===== config.mk =====
export PLATFORM = ihp-sg13g2
export DESIGN_NAME = prewitt_raster_sink
export DESIGN_NICKNAME = d
export VERILOG_FILES = /design/src/rtl/prewitt_raster_sink_pkg.sv /design/src/rtl/prewitt_raster_sink_clamp.sv /design/src/rtl/prewitt_raster_sink.sv
export SDC_FILE = /design/constraint.sdc
export NUM_CORES = 1
export LEC_CHECK = 0
export BUFFER_PORTS_ARGS = -buffer_cell sg13g2_buf_2
export CELL_PAD_IN_SITES_DETAIL_PLACEMENT = 1
export CELL_PAD_IN_SITES_GLOBAL_PLACEMENT = 1
export CORE_UTILIZATION = 40
export CTS_CLUSTER_DIAMETER = 120
export DETAILED_ROUTE_END_ITERATION = 8
export PLACE_DENSITY_LB_ADDON = 0.1
export SETUP_SLACK_MARGIN = 0.05
export SLEW_MARGIN = 20
export SYNTH_ARGS = -nofsm -noshare
export SYNTH_HDL_FRONTEND = slang
export SYNTH_SLANG_ARGS = --single-unit

===== constraint.sdc =====
create_clock -name clk -period 1.3 [get_ports clk]
set_clock_uncertainty 0.15 [all_clocks]
set_input_delay 0.065 -clock clk [delete_from_list [all_inputs] [get_ports clk]]
set_output_delay 0.065 -clock clk [all_outputs]
set_load 0.005 [all_outputs]

===== src/rtl/prewitt_raster_sink_pkg.sv =====
// Shared definitions for the Prewitt raster sink: FSM states and default frame geometry.
package prewitt_raster_sink_pkg;
  typedef enum logic [1:0] {
    ST_IDLE   = 2'd0,
    ST_STREAM = 2'd1,
    ST_DRAIN  = 2'd2
  } state_t;

  localparam int DEF_ROWS = 500;
  localparam int DEF_COLS = 500;
  localparam int DEF_IN_W = 16;
  localparam int DEF_PIX_W = 8;
endpackage


===== src/rtl/prewitt_raster_sink_clamp.sv =====
// Signed IN_W -> unsigned PIX_W saturating clamp; shared with the 3x3 core.
module sat_clamp_u8 #(
  parameter int IN_W  = 16,
  parameter int PIX_W = 8
) (
  input  logic signed [IN_W-1:0]  din,
  output logic        [PIX_W-1:0] dout
);
  // Any set magnitude bit above PIX_W means the value exceeds the ceiling.
  always_comb begin
    dout = din[PIX_W-1:0];
    if (din[IN_W-1])              dout = '0;
    else if (|din[IN_W-2:PIX_W])  dout = '1;
  end
endmodule


===== src/rtl/prewitt_raster_sink.sv =====
// Rebuilds a ROWS x COLS raster from interior edge samples, inserting zero borders.
module prewitt_raster_sink
  import prewitt_raster_sink_pkg::*;
#(
  parameter int ROWS  = DEF_ROWS,
  parameter int COLS  = DEF_COLS,
  parameter int IN_W  = DEF_IN_W,
  parameter int PIX_W = DEF_PIX_W
) (
  input  logic                   clk,
  input  logic                   rst,
  input  logic                   start,
  input  logic                   in_valid,
  output logic                   in_ready,
  input  logic signed [IN_W-1:0] in_data,
  output logic                   out_valid,
  input  logic                   out_ready,
  output logic [PIX_W-1:0]       out_data,
  output logic                   out_eol,
  output logic                   out_eof,
  output logic                   busy,
  output logic                   frame_done
);
  localparam int RW = $clog2(ROWS);
  localparam int CW = $clog2(COLS);
  localparam logic [RW-1:0] R_LAST = RW'(ROWS - 1);
  localparam logic [CW-1:0] C_LAST = CW'(COLS - 1);

  state_t            state, state_nxt;
  logic [RW-1:0]     row;
  logic [CW-1:0]     col;
  logic [PIX_W-1:0]  clamped;
  logic              border, last_pos, can_load, load, eof_fire;

  sat_clamp_u8 #(.IN_W(IN_W), .PIX_W(PIX_W)) u_clamp (.din(in_data), .dout(clamped));

  assign border   = (row == '0) || (row == R_LAST) || (col == '0) || (col == C_LAST);
  assign last_pos = (row == R_LAST) && (col == C_LAST);
  assign can_load = (state == ST_STREAM) && (!out_valid || out_ready);
  assign load     = can_load && (border || in_valid);
  assign in_ready = can_load && !border;
  assign eof_fire = (state == ST_DRAIN) && out_valid && out_ready && out_eof;
  assign busy     = (state != ST_IDLE);

  always_comb begin
    state_nxt = state;
    case (state)
      ST_IDLE:   if (start) state_nxt = ST_STREAM;
      ST_STREAM: if (load && last_pos) state_nxt = ST_DRAIN;
      ST_DRAIN:  if (eof_fire) state_nxt = ST_IDLE;
      default:   state_nxt = ST_IDLE;
    endcase
  end

  always_ff @(posedge clk or posedge rst) begin
    if (rst) begin
      state      <= ST_IDLE;
      row        <= '0;
      col        <= '0;
      out_valid  <= 1'b0;
      out_data   <= '0;
      out_eol    <= 1'b0;
      out_eof    <= 1'b0;
      frame_done <= 1'b0;
    end else begin
      state      <= state_nxt;
      frame_done <= eof_fire;
      if (load) begin
        out_valid <= 1'b1;
        out_data  <= border ? '0 : clamped;
        out_eol   <= (col == C_LAST);
        out_eof   <= last_pos;
        // Counters return to (0,0) after the last position so the next frame starts clean.
        if (col == C_LAST) begin
          col <= '0;
          row <= last_pos ? '0 : row + RW'(1);
        end else begin
          col <= col + CW'(1);
        end
      end else if (out_ready) begin
        out_valid <= 1'b0;
      end
    end
  end
endmodule

== After elaboration in Yosys (flattened, before gate mapping) ==
Cells that the tools add are included.
Storage, ports and cells
  register bits: 32
  input port bits: 21
  output and inout bits: 14
  logic and storage cells: 51
Cells by class
  add/sub/neg operators: 2
  eq/ne operators: 7
  multiplexer cells: 11
  reduce and logical (&&, ||, !) cells: 23
Operator list (count)
  2-to-1 mux 8 bit: 3
  adder 9 x 1 -> 9 bit (second input constant): 2
  equality test 9 bit (second input constant): 2
  zero test 9 bit: 2
  2-to-1 mux 9 bit: 2
  logical AND 1 bit: 8
  OR reduction 7 bit: 1
  2-to-1 mux 2 bit: 3
  one-hot mux 2 bit (3 select lines): 1
  logical OR 1 bit: 5
  inequality test 2 bit (second input constant): 2
  nonzero test 2 bit: 2
  AND reduction 3 bit: 1
  equality test 2 x 1 -> 1 bit (second input constant): 1
  equality test 2 bit (second input constant): 1
  zero test 1 bit: 2
  zero test 2 bit: 1
  2-to-1 mux 1 bit: 2
  inequality test 2 x 1 -> 1 bit (second input constant): 1
  AND reduction 2 bit: 1

== Depth between registers and ports, before layout ==
Gate-level depths: netlist (run 1).
  depth after elaboration: 9
  gate-level depth with buffers: 9
  depth with buffers taken out: 5

== By module ==
Synthesis (run 1) repeated with hierarchy kept, for this count alone.
Unflattened totals
  cell total of the unflattened synthesis: 223
  area, all modules: 3445.3 sq um
Modules (own cells, without submodules)
  prewitt_raster_sink: instances 1, cells an instance 206, area an instance 3263.9 sq um, sequential area each 1567.6 sq um
  sat_clamp_u8: instances 1, cells an instance 17, area an instance 181.4 sq um, sequential area each 0.0 sq um

== Worst setup path before layout (run 1) ==
OpenSTA, ideal clock, no wires.
  path kind: register to register
  from: register col[4]
  to: register out_eof
  library setup time: 0.119 ns
  arrival: 1.078 ns
  required time: 1.031 ns
  path slack: -0.047 ns
  stages on the path, launching flop included: 10
  path buffers: 4
  cell sequence: dfrbpq_1 -> buf_8 -> and4_1 -> nand4_1 -> buf_4 -> nand4_1 -> buf_4 -> o21ai_1 -> buf_4 -> a21o_1
Between the ends
  longest elaborated chain between the ends: 5
Ends and longest elaborated chain
  from (decl): line prewitt_raster_sink.sv:31  | logic [CW-1:0] col;
  from (signal assigned): line prewitt_raster_sink.sv:78  | col <= col + CW'(1);
  zero test 9 bit: line prewitt_raster_sink.sv:37  | assign border = (row == '0) || (row == R_LAST) || (col == '0) || (col == C_LAST);
  logical OR 1 bit (2 in a row): line prewitt_raster_sink.sv:37
  logical OR 1 bit: line prewitt_raster_sink.sv:40  | assign load = can_load && (border || in_valid);
  logical AND 1 bit: line prewitt_raster_sink.sv:40
  to (signal assigned): line prewitt_raster_sink.sv:72  | out_eof <= last_pos;
  to (decl): line prewitt_raster_sink.sv:20  | output logic out_eof,
Several ways; a longest one is shown, not always the timed one.
A chain may end at the register's enable or synchronous reset.

== Worst setup path in the final report (run 1) ==
  from: register col[7]
  to: output port in_ready
Between the ends
  longest elaborated chain between the ends: 5
Ends and longest elaborated chain
  zero test 9 bit: line prewitt_raster_sink.sv:37
  logical OR 1 bit: line prewitt_raster_sink.sv:37
  logical OR 1 bit *: line prewitt_raster_sink.sv:37
  zero test 1 bit *: line prewitt_raster_sink.sv:41  | assign in_ready = can_load && !border;
  logical AND 1 bit *: line prewitt_raster_sink.sv:41
  to (decl): line prewitt_raster_sink.sv:14  | output logic in_ready,
Every way passes the cells marked *; elsewhere a longest branch is shown, timed or not.

==> metrics list, run 1 <==
- Placer Congestion: 0.5829
- The number of global-route vias before repair is 2069.
* CP Class: flip-flop to output port
- Post-synthesis sequential area ratio: 48.22%
- Dividing the detail-routed wire length by the instance count gives 26.91 um.
* Setup slack of the critical path after layout: -0.08490 ns
- In this run, synthesis produced a sequential element count of 32.
- Each instance of the synthesized netlist takes up on average 16.10 um^2.
- Count of TritonRoute iterations in the first routing pass: 4
- After layout, the worst path uses 106.5% of the clock period.
- Summed over all nets, the half-perimeter wirelength after detailed placement is 6.033 mm.
- Max-slew violations: 0
* Number of clock buffers inserted by TritonCTS: 9
* Pins over their fanout limit: 0
* Syn nets: 223
- Peak ir drop on the vdd network: 9.542 mV
- Most frequent cells in the layout: sg13g2_buf_2 (51), sg13g2_buf_1 (51), sg13g2_o21ai_1 (18), sg13g2_dfrbpq_1 (18), sg13g2_nand3_1 (15)
- Initial Util: 41.66%
- Port buffering added 34 buffers.
* Clock net sink count: 32
- The repair_antennas step left the layout with diodes totalling 0.
- Maximum number of pins on one net before global-route repair: 9
- Summed over all layers, the global routing overflow is 0.
- The tree is rooted in a sg13g2_buf_4.
- Global routing used 7.769% of the available tracks.
- The first global-routing pass estimated 13.43 mm of wire.
* Post-route standard cell area excluding fillers: 4505 um^2
- CTS built an H-tree with a depth of 3.
- Setup TNS after final layout: -1.414 ns
- Final Setup Violations: 26
- I/O Pins: 35
- The worst pin sits at a relative slew slack of 88.26%.
- Startpoint types: flip-flop
* Power density over the cells: 749.7 nW/um^2
* Data arrival time of the critical path: 1.17 ns
* Post-route total power: 3.377 mW
- TritonCTS built the clock tree.
- Gate count of the mapped netlist: 202
- For this run, design rule violations remaining after detail routing come to 0.
* Worst reg2reg path endpoint: col[6]
- Maximum buffer depth of the clock tree: 2
- Final core area utilization: 57.73%
- The detail route stage leaves a number of antenna-violating nets equal to 0.
- The tightest min-delay check is of the input pin to flip-flop type.
* Area Overhead vs Synth: 38.56%
* Total of max-cap violations: 0
- Summed over all cells, the static leakage comes to 200.3 nW.
- The routed design uses 251 um of Metal4 wire.
- The flow ran to the end, but the final reports show violations.
- From left edge to right edge, the die measures 125.2 um.
- The initial antenna violation count came to 0.
* Failing checks: setup timing
- Cells with a size suffix above 1 make up 31.25% of the layout.
- Die Ht: 125.2 um
- Static timing analysis puts the maximum clock frequency at 722.1 MHz.
- For hold timing, the worst endpoint is out_data[1].
* Final min period: 1.385 ns
* Reg-to-reg critical path startpoint: col[7]
* Count of final hold-check violations: 0
- For this run, the post-layout net count is 343.
- The mapped netlist covers 3251 um^2.
* Startpoint of the worst hold path: in_data[1]
- Number of violations reported at the end of detailed-routing iteration 0: 127
- Length in cells of the worst reg-to-reg path: 7
* Number of placement rows: 23
* Vias: 2010
- Reg2reg setup slack: -0.08 ns
- Metal2 layer wirelength in the final routing: 4.845 mm
- For this run, the number of standard cells in the final layout without fillers is 320.
* Element type at the critical path end: output port
- Clock latency on the worst-skew pair, taken at its later pin, is 0.22 ns.
- Die Area: 15670 um^2
- Setup repair after global routing missed its margin: true
- Largest fanout of any net on the critical path: 3
- Hold-critical path depth: 4
- For the worst setup path, the data required time is 1.09 ns.
* Clock slew seen by the registers of the worst setup and hold paths: 0.04 ns
* Routed wl Metal3: 3.483 mm
- Avg Vias per Cell: 6.281
- For this block, the routed nets add up to 8.610 mm of wire.
- The floorplan step defined a core boundary enclosing 7804 um^2.
- Standard cell area after detailed placement: 3823 um^2
* Unique cell type count in the Yosys netlist: 32
- Slew at the pin with the worst max-slew slack: 0.2944 ns
- Inserted tap cell count: 0
- Placed Instances: 275
* Warnings, synthesis: 1
-- synth_stat cells --
master           number  share of area [%]
sg13g2_nor4_1         6                2.0
sg13g2_nand3b_1       2               0.78
sg13g2_inv_1          7                1.2
sg13g2_or4_1          2               0.89
sg13g2_nor2_2         1               0.33
sg13g2_xor2_1         1               0.45
sg13g2_a21o_1        10                3.9
sg13g2_and2_1         4                1.1
sg13g2_buf_2          2               0.56
sg13g2_nor4_2         1               0.67
sg13g2_nand3_1       15                4.2
sg13g2_buf_1          2               0.45
sg13g2_a21oi_1        7                2.0
sg13g2_nor2b_1        8                2.2
sg13g2_buf_4          3                1.3
sg13g2_xnor2_1        5                2.2
sg13g2_nand2_2        1               0.33
sg13g2_nand2_1       14                3.1
sg13g2_mux2_1         2                1.1
sg13g2_and3_1         1               0.39
sg13g2_a22oi_1        2               0.67
sg13g2_or3_1          1               0.39
sg13g2_nand4_1        9                3.0
sg13g2_nor3_1         8                2.2
sg13g2_dfrbpq_1      32                 48
sg13g2_or2_1          2               0.56
sg13g2_and4_1         4                1.8
sg13g2_nor2_1        21                4.7
sg13g2_o21ai_1       18                5.0
sg13g2_buf_8          1               0.73
sg13g2_nand2b_1       6                1.7
sg13g2_a221oi_1       4                1.8
-- stage by stage --
step,hold WS (ns),worst slack (ns)
final,0.007605,-0.08490
after CTS,0.004801,-0.07667
after detailed placement,0.1071,-0.07507
after floorplan,0.02278,-0.02898
after global routing,0.01619,-0.1851
after global placement,0.1019,-0.02239
-- kinds of logic (layout without fill, tap and decap cells) --
family	after synthesis	in the layout	share of synthesized area, %
AOI/OAI and AO/OA	41	41	13.34
xor gates and xnor gates	6	6	2.679
buffers and inverters	15	133	4.241
DFF	32	32	48.22
muxes	2	2	1.116
and+or+nand+nor	106	106	30.41
-- critical path, cell delays in order, from the launching register on --
cell	delay (ns)
sg13g2_dfrbpq_2	0.20
sg13g2_and4_1	0.19
sg13g2_nand4_1	0.10
sg13g2_buf_2	0.12
sg13g2_nand4_1	0.07
sg13g2_buf_2	0.11
sg13g2_buf_8	0.07
sg13g2_nor2_2	0.02
sg13g2_buf_2	0.08
-- where the power goes --
group / switching [mW] / internal [mW] / total, mW
sequential: 0.116 / 1.65 / 1.77
combinational: 0.591 / 0.528 / 1.12
clock: 0.236 / 0.253 / 0.489
-- state kept, by name (all words and copies together) (netlist names) --
register / flops
col: 9
row: 9
out_data: 8
state: 2
frame_done: 1
out_eof: 1
out_eol: 1
out_valid: 1
-- timing repair --
item                                    CTS  global route
hold buffers                             10             0
hold endpoints to repair                 13             0
setup buffers                            20             7
resized for setup                        28            19
endpoints found under the setup margin   29            32
pin swaps                                11            11
-- layer usage --
layer	global-route usage (%)	share of wire, %	up-vias
Metal2	21.19	56	966
Metal1	-	-	995
Metal5	0	0.35	-
Metal4	0	2.9	3
Metal3	11.18	40	46
-- area by class of cell --
| cell class | instances | area, um^2 |
|---|---|---|
| Sequential cell | 32 | 1593 |
| Clock buffer | 9 | 130.6 |
| Inverter | 7 | 38.10 |
| Fill cell | 549 | 3299 |
| Multi-Input combinational cell | 155 | 1638 |
| Timing Repair Buffer | 117 | 1105 |
-- how the worst max path moves through the flow --
stage,startpoint,end,slack [ns]
final,col[7],in_ready,-0.08
after global routing,col[2],col[5],-0.19
after CTS,row[1],in_ready,-0.08
after detailed placement,col[5],out_data[1],-0.08
after global placement,row[4],col[6],-0.02
after floorplan,col[4],out_eof,-0.03
Note: power is estimated with default switching activity, not from simulation.
==> inputs of run 2 (changes only) <==
--- a/config.mk
+++ b/config.mk
@@ -5,12 +5,12 @@
 export SDC_FILE = /design/constraint.sdc
 export NUM_CORES = 1
 export LEC_CHECK = 0
-export BUFFER_PORTS_ARGS = -buffer_cell sg13g2_buf_2
 export CELL_PAD_IN_SITES_DETAIL_PLACEMENT = 1
 export CELL_PAD_IN_SITES_GLOBAL_PLACEMENT = 1
-export CORE_UTILIZATION = 40
+export CORE_UTILIZATION = 44
 export CTS_CLUSTER_DIAMETER = 120
 export DETAILED_ROUTE_END_ITERATION = 8
+export DONT_BUFFER_PORTS = 1
 export PLACE_DENSITY_LB_ADDON = 0.1
 export SETUP_SLACK_MARGIN = 0.05
 export SLEW_MARGIN = 20
==> run 2 against run 1 <==
Net effect:
- the flow finishes with violations (hold timing, setup timing)
- critical endpoint is now out_data[5]
- clock power increased by 0.8%
- register-to-register slack about the same
- wire length increased by 0.10%
- worst hold slack got worse by 0.16 ns
- non-clock buffer count decreased by 24
- first-iteration DRC count unchanged
- via count decreased by 5.4%
- combinational power decreased by 6%
- clock-buffer cell count unchanged
- sequential cell count unchanged
- setup slack improved by 0.0094 ns
- fmax increased by 0.68%
==> metrics list, run 2 (synthesis gave the netlist of run 1 again) <==
- The post-route cell area was 4349 um^2 (was 4505 um^2).
* Final-layout fill cell count: 498 (was 549)
* Failing checks: hold timing, setup timing (was setup timing)
* Pins over their fanout limit: 0 (unchanged)
- CP Launch Point: col[4] (was col[7])
* Floorplan Core Area: 7105 um^2 (was 7804 um^2)
- Routed wl Metal3: 3.161 mm (was 3.483 mm)
- CP max stage cell: sg13g2_dfrbpq_2 (unchanged)
* Data arrival time of the critical path: 1.33 ns (was 1.17 ns)
- The peak per-stage delay on the critical path is 0.20 ns (about the same).
- The CTS H-tree depth was 3 (unchanged).
- Final Setup Violations: 27 (was 26)
- The category of the most critical setup path is flip-flop to flip-flop (was flip-flop to output port).
- Area Overhead vs Synth: 33.76% (was 38.56%)
- Final Instance Count excl. Fillers: 296 (was 320)
- Avg Vias per Cell: 6.426 (was 6.281)
- Crit-path cells: and4_1 -> nand4_1 -> buf_1 -> nand4_1 -> buf_4 -> buf_16 -> nor2_1 -> a21o_1 (was and4_1 -> nand4_1 -> buf_2 -> nand4_1 -> buf_2 -> buf_8 -> nor2_2 -> buf_2).
* I/O Pins: 35 (unchanged)
- The CTS tree is done (unchanged).
- The detailed-route via count came to 1902 (was 2010).
* Die Ht: 121.0 um (was 125.2 um)
* Length in cells of the worst reg-to-reg path: 8 (was 7)
- Hold-critical path depth: 2 (was 4)
- The total wire length after detailed routing came to 8.619 mm (was 8.610 mm).
- Startpoint of the worst hold path: in_valid (was in_data[1])
* Width of the die: 121.0 um (was 125.2 um)
- Standard cell area after detailed placement: 3627 um^2 (was 3823 um^2)
- The largest net degree at the start of global routing came to 9 (unchanged).
* Worst hold-check slack: -0.1479 ns (was 0.007605 ns)
- The slew at the pin closest to its max-slew limit came to 0.2577 ns (was 0.2944 ns).
- The largest driver fanout on the critical path is 8 (was 3).
* Number of violations reported at the end of detailed-routing iteration 0: 127 (unchanged)
- The DRC violation count after routing is 0 (unchanged).
* Total global-route track usage: 8.178% (was 7.769%)
- The first-pass detailed-route iteration total came to 4 (unchanged).
- The row count was 22 (was 23).
- The first-pass GRT wire length is 13.02 mm (was 13.43 mm).
- Metal2 layer wirelength in the final routing: 5.156 mm (was 4.845 mm)
- Final core area utilization: 61.21% (was 57.73%)
* Number of antenna violations at the first check in global routing: 0 (unchanged)
- The maximum root-to-sink buffer count was 2 (unchanged).
- Number of clock buffers inserted by TritonCTS: 9 (unchanged)
- Worst path most repeated cell: sg13g2_nand4_1 (was sg13g2_buf_2)
- The antenna violation net count after detailed routing is 0 (unchanged).
- Metal4 routed wirelength: 301 um (was 251 um)
- The cell leakage power is 164.3 nW (was 200.3 nW).
- Clock net sink count: 32 (unchanged)
- The path class of the lowest-slack min-delay path is input pin to flip-flop (unchanged).
- The startpoint of the worst register-to-register path is col[4] (was col[7]).
* Count of final hold-check violations: 7 (was 0)
* Clock Tree Root: sg13g2_buf_4 (unchanged)
- The kind of end point of the critical path was a flip-flop (was output port).
- Peak ir drop on the vdd network: 6.656 mV (was 9.542 mV)
- Routed wire length per instance: 29.12 um (was 26.91 um)
* Detailed placer's ending HPWL: 5.882 mm (was 6.033 mm)
* Via count of the first global-routing pass: 1975 (was 2069)
* Startpoint types: flip-flop (unchanged)
* Antenna cells: 0 (unchanged)
- Largest registers ranked by flip-flop count: col (9), row (9), out_data (8) (unchanged).
* Proportion of layout cells with a drive suffix above 1: 23.65% (was 31.25%)
- The routability congestion estimate was 0.4423 (was 0.5829).
* Critical Path RT: 1.26 ns (was 1.09 ns)
- Inserted tap cell count: 0 (unchanged)
* Clock slew seen by the registers of the worst setup and hold paths: 0.04 ns (about the same)
- Most frequent cells in the layout: sg13g2_buf_1 (60), sg13g2_dfrbpq_1 (19), sg13g2_o21ai_1 (18), sg13g2_buf_4 (16), sg13g2_nand3_1 (15) (was sg13g2_buf_2 (51), sg13g2_buf_1 (51), sg13g2_o21ai_1 (18), sg13g2_dfrbpq_1 (18), sg13g2_nand3_1 (15)).
- Number of buffers added on ports: 0 (was 34)
- The power per cell area came to 764.2 nW/um^2 (was 749.7 nW/um^2).
- Headroom to the max-slew limit: 89.72% (was 88.26%)
- Initial Util: 45.76% (was 41.66%)
- The total congestion overflow after global routing is 0 (unchanged).
* Placed Instances: 252 (was 275)
- The minimum clock period is 1.375 ns (was 1.385 ns).
- Result of the run: finished, violations left (unchanged).
- Leading cell type in the layout, fill and taps excluded: sg13g2_buf_1
* Total of max-cap violations: 0 (unchanged)
* Setup slack of the critical path after layout: -0.07549 ns (was -0.08490 ns)
* Setup repair after global routing missed its margin: true (unchanged)
- Final period utilization: 105.8% (was 106.5%)
* Layout net count: 319 (was 343)
- Clock Latency Late Sink: 0.23 ns (was 0.22 ns)
* Hold bufs inserted after CTS: 12 (was 10)
- Peak Freq: 727.0 MHz (was 722.1 MHz)
* Max-slew violations: 0 (unchanged)
- Die Area: 14630 um^2 (was 15670 um^2)
-- run 2: cell types whose count changed in the layout (fill, tap and decap cells not counted), moves of 2 or more --
cell / change
sg13g2_nand2_1: -2
sg13g2_nor2_1: -5
sg13g2_nor2_2: +5
sg13g2_nand2_2: +2
sg13g2_buf_4: +6
sg13g2_buf_1: +9
sg13g2_dlygate4sd3_1: +2
sg13g2_buf_2: -41
-- run 2: area by class of cell --
class | count | area [um^2] | share of cell area (%)
clock buffer | 9 | 130.6 | 3.004
inverter | 7 | 38.10 | 0.8761
multi-input combinational | 155 | 1649 | 37.92
sequential | 32 | 1591 | 36.59
timing repair buffer | 93 | 939.9 | 21.61
-- run 2: where the power goes --
| group | total (mW) | switching, mW | internal [mW] |
|---|---|---|---|
| Clock | 0.493 | 0.240 | 0.253 |
| Sequential | 1.78 | 0.127 | 1.65 |
| Combinational | 1.05 | 0.556 | 0.495 |
| Total | 3.32 | 0.923 | 2.40 |
-- run 2: worst paths after layout --
kind	to	slack, ns
max	out_data[5]	-0.08
min	col[3]	-0.15
max reg2reg	out_data[5]	-0.08
min reg2reg	out_data[1]	0.18
max in group asynchronous	out_data[6]	0.36
min in group asynchronous	out_data[4]	0.34
-- run 2: worst max-delay path: cells and delay by family (launching register included) --
kind	cells	cell delay [ns]
flip-flops	1	0.20
buffers and inverters	3	0.36
AND/OR/NAND/NOR	4	0.43
AO/OA/AOI/OAI	1	0.11
-- run 2: what timing repair did --
item | CTS | global route
hold endpoints to repair | 22 | 7
setup buffers | 15 | 9
resized for setup | 31 | 24
pin swaps | 14 | 13
setup endpoints to repair | 29 | 32
-- run 2: stage by stage --
| stage | hold WS, ns | total power, mW | setup TNS (ns) | worst slack, ns |
|---|---|---|---|---|
| after floorplan | 0.02278 | 2.317 | -0.2472 | -0.02898 |
| after global placement | 0.03587 | 2.581 | -0.09336 | -0.01583 |
| after detailed placement | 0.04491 | 2.643 | -0.9824 | -0.06615 |
| after CTS | -0.1527 | 3.214 | -0.3515 | -0.03309 |
| after global routing | -0.1545 | 3.505 | -3.255 | -0.1533 |
| final | -0.1479 | 3.323 | -1.163 | -0.07549 |
-- run 2: routing by layer --
metal / track usage (%) / vias to the layer above / part of all wire (%)
Metal5: 0 / - / 0
Metal4: 0.06542 / 0 / 3.5
Metal3: 11.70 / 53 / 37
Metal2: 22.21 / 907 / 60
Metal1: - / 942 / -
==> inputs of run 3 (changes only) <==
--- a/config.mk
+++ b/config.mk
@@ -7,6 +7,7 @@
 export LEC_CHECK = 0
 export CELL_PAD_IN_SITES_DETAIL_PLACEMENT = 1
 export CELL_PAD_IN_SITES_GLOBAL_PLACEMENT = 1
+export CORE_MARGIN = 22
 export CORE_UTILIZATION = 44
 export CTS_CLUSTER_DIAMETER = 120
 export DETAILED_ROUTE_END_ITERATION = 8
==> run 3 against run 2 <==
Net effect:
- the flow finishes with violations (setup timing)
- worst hold slack improved by 0.17 ns
- final cell count unchanged
- via count up 2.0%
- core utilization down 0.38 points
- fmax increased by 0.40%
- critical path type unchanged
==> metrics list, run 3 (synthesis gave the netlist of run 1 again) <==
- Result of the run: finished, violations left (unchanged).
- Failing checks: setup timing (was hold timing, setup timing)
- Startpoint of the worst hold path: in_data[15] (was in_valid)
* Final Instance Count excl. Fillers: 296 (unchanged)
- Number of design rule violations left after detail routing: 0 (unchanged)
- Worst reg2reg path endpoint: row[3] (was out_data[5])
* Most frequent cells in the layout: sg13g2_buf_1 (55), sg13g2_dfrbpq_1 (22), sg13g2_o21ai_1 (18), sg13g2_buf_2 (17) (was sg13g2_buf_1 (60), sg13g2_dfrbpq_1 (19), sg13g2_o21ai_1 (18), sg13g2_buf_4 (16), sg13g2_nand3_1 (15))
- Clock net sink count: 32 (unchanged)
* Critical Path RT: 1.24 ns (was 1.26 ns)
- Placer Congestion: 0.5025 (was 0.4423)
- The path class of the lowest-slack min-delay path is input pin to flip-flop (unchanged).
- The starting density of the core was 45.76% (unchanged).
- The CTS H-tree depth was 3 (unchanged).
* Number of placement rows: 22 (unchanged)
* Crit-path cells: and2_1 -> buf_2 -> and4_1 -> nand2_2 -> buf_1 -> nor3_2 -> xor2_1 (was and4_1 -> nand4_1 -> buf_1 -> nand4_1 -> buf_4 -> buf_16 -> nor2_1 -> a21o_1)
- Post-placement setup slack: -0.06374 ns (was -0.06615 ns)
- Net load switching power: 0.9183 mW (was 0.9234 mW)
- Clock slew seen by the registers of the worst setup and hold paths: 0.04 ns (about the same)
- The area overhead of the layout relative to synthesis is 32.92% (was 33.76%).
- Final min period: 1.370 ns (was 1.375 ns)
- Inserted tap cell count: 0 (unchanged)
- Setup repair after global routing missed its margin: true (unchanged).
- The smallest setup slack after layout was -0.06996 ns (was -0.07549 ns).
- The global router's overall resource usage was 6.775% (was 8.178%).
* Antenna cells: 0 (unchanged)
- The max-fanout violation count was 0 (unchanged).
* Final Setup Violations: 22 (was 27)
- Largest registers ranked by flip-flop count: col (9), row (9), out_data (8) (unchanged).
- The number of global-route vias before repair came to 1897 (was 1975).
- Max-slew violations: 0 (unchanged)
* Die Area: 16890 um^2 (was 14630 um^2)
* Detailed placer's ending HPWL: 6.009 mm (was 5.882 mm)
- The clock share of power is 14.6% (was 14.8%).
- Post-route total power: 3.332 mW (was 3.323 mW)
* Portion of total power attributed to combinational logic: 32.7% (was 31.6%)
- The cell depth of the worst min-delay path is 5 (was 2).
- Worst-case hold path end point: out_data[5] (was col[3])
- The worst path arrival time came to 1.31 ns (was 1.33 ns).
* Standard cell area after detailed placement: 3660 um^2 (was 3627 um^2)
- Clock Latency Late Sink: 0.22 ns (was 0.23 ns)
* Width of the die: 130.0 um (was 121.0 um)
- Final period utilization: 105.4% (was 105.8%)
- The slew at the pin closest to its max-slew limit is 0.2445 ns (was 0.2577 ns).
- The number of cells traversed by the worst register-to-register path came to 7 (was 8).
- Avg Vias per Cell: 6.554 (was 6.426)
- The kind of end point of the critical path is a flip-flop (unchanged).
- CP max stage cell: sg13g2_dfrbpq_2 (unchanged)
- The post-route cell area was 4322 um^2 (was 4349 um^2).
- The category of the most critical setup path is flip-flop to flip-flop (unchanged).
- Maximum number of pins on one net before global-route repair: 9 (unchanged)
- Maximum buffer depth of the clock tree: 2 (unchanged)
- Delay of the slowest cell on the worst path: 0.20 ns (about the same)
- The total congestion overflow after global routing was 0 (unchanged).
* Net Sw Frac: 27.56% (was 27.78%)
* Routed wire length per instance: 28.92 um (was 29.12 um)
- The sequential group share of total power was 52.8% (was 53.6%).
- Detailed-route wire length: 8.559 mm (was 8.619 mm)
- The worst max-slew margin expressed relative to the limit is 90.25% (was 89.72%).
- Internal power summed over all cells: 2.414 mW (was 2.400 mW)
- The number of buffers created by CTS came to 9 (unchanged).
- The maximum frequency from static timing analysis was 730.0 MHz (was 727.0 MHz).
* Number of buffers added on ports: 0 (unchanged)
* Power density over the cells: 771.1 nW/um^2 (was 764.2 nW/um^2)
* Number of violations reported at the end of detailed-routing iteration 0: 124 (was 127)
- The initial antenna violation count was 0 (unchanged).
* Count of TritonRoute iterations in the first routing pass: 4 (unchanged)
- Die Ht: 130.0 um (was 121.0 um)
- Proportion of layout cells with a drive suffix above 1: 21.62% (was 23.65%)
* Startpoint types: flip-flop (unchanged)
- Largest fanout of any net on the critical path: 6 (was 8)
* Peak ir drop on the vdd network: 8.984 mV (was 6.656 mV)
- The cell leakage power came to 165.4 nW (was 164.3 nW).
* Count of final hold-check violations: 0 (was 7)
- The commonest non-fill, non-tap cell in the layout was sg13g2_buf_1 (unchanged).
* Placed Instances: 254 (was 252)
- I/O Pins: 35 (unchanged)
- First-pass GRT wire length: 12.88 mm (was 13.02 mm)
- Total of max-cap violations: 0 (unchanged)
- The antenna violation net count after detailed routing was 0 (unchanged).
- Floorplan Core Area: 7105 um^2 (unchanged)
* Reg-to-reg critical path startpoint: col[1] (was col[4])
- CTS tree: done (unchanged)
- The layout net count is 319 (unchanged).
* Reg2reg setup slack: -0.07 ns (was -0.08 ns)
- The detailed-route via count is 1940 (was 1902).
- The buffer cell driving the clock tree root is sg13g2_buf_4 (unchanged).
## run 3: cell count changes in the layout (fill, tap and decap cells not counted), moves of 3 or more
cell | before | now
sg13g2_dfrbpq_1 | 19 | 22
sg13g2_buf_2 | 10 | 17
sg13g2_nor2_1 | 8 | 15
sg13g2_dfrbpq_2 | 13 | 10
sg13g2_buf_4 | 16 | 12
sg13g2_buf_8 | 3 | 6
sg13g2_buf_1 | 60 | 55
sg13g2_nor2_2 | 14 | 7
## run 3: metal layers
layer,GRT usage [%],wire length (um),share of wire [%]
Metal2,19.05,4997,58
Metal3,9.307,3193,37
Metal4,0,368,4.3
Metal5,0,0,0
## run 3: stage by stage
step	util [%]	hold slack, ns	setup TNS (ns)
final	60.83	0.02273	-0.8190
after floorplan	-	0.02278	-0.2472
after global routing	60.83	0.02280	-3.003
after global placement	51.51	0.03913	-0.1446
after detailed placement	51.51	0.03889	-0.9421
after CTS	59.01	0.007819	-0.9908
## run 3: power groups by stage
stage | combinational (mW) | clock (mW) | sequential [mW]
6_report | 1.09 | 0.486 | 1.76
5_1_grt | 1.18 | 0.537 | 1.78
4_1_cts | 1.00 | 0.496 | 1.76
3_5_place_dp | 0.895 | 0 | 1.76
3_3_place_gp | 0.841 | 0 | 1.76
2_1_floorplan | 0.547 | 0 | 1.77
## run 3: worst max-delay path by stage
stage	start	endpoint	slack, ns	cells after the start
2_1_floorplan	col[4]	out_eof	-0.03	9
3_3_place_gp	col[4]	out_data[6]	-0.02	7
3_5_place_dp	col[2]	out_data[7]	-0.06	7
4_1_cts	col[7]	in_ready	-0.07	6
5_1_grt	in_valid	out_data[4]	-0.14	7
6_report	col[1]	row[3]	-0.07	7
## run 3: worst max-delay path: cells and delay by family, from the launching register on
family,cells,cell delay [ns]
flip-flops,1,0.20
XOR/XNOR,1,0.13
AND/OR/NAND/NOR,4,0.55
buffers and inverters,2,0.22
## run 3: layout make-up
class	instances	area, um^2
Fill cell	498	2783
Multi-Input combinational cell	155	1633
Sequential cell	32	1586
Timing Repair Buffer	93	934.4
Clock buffer	9	130.6
Inverter	7	38.10
## run 3: what timing repair did
action	CTS	global route
pin swaps	14	22
hold buffers	12	0
hold endpoints to repair	23	0
endpoints found under the setup margin	32	32
resized for setup	28	12
setup buffers	10	12
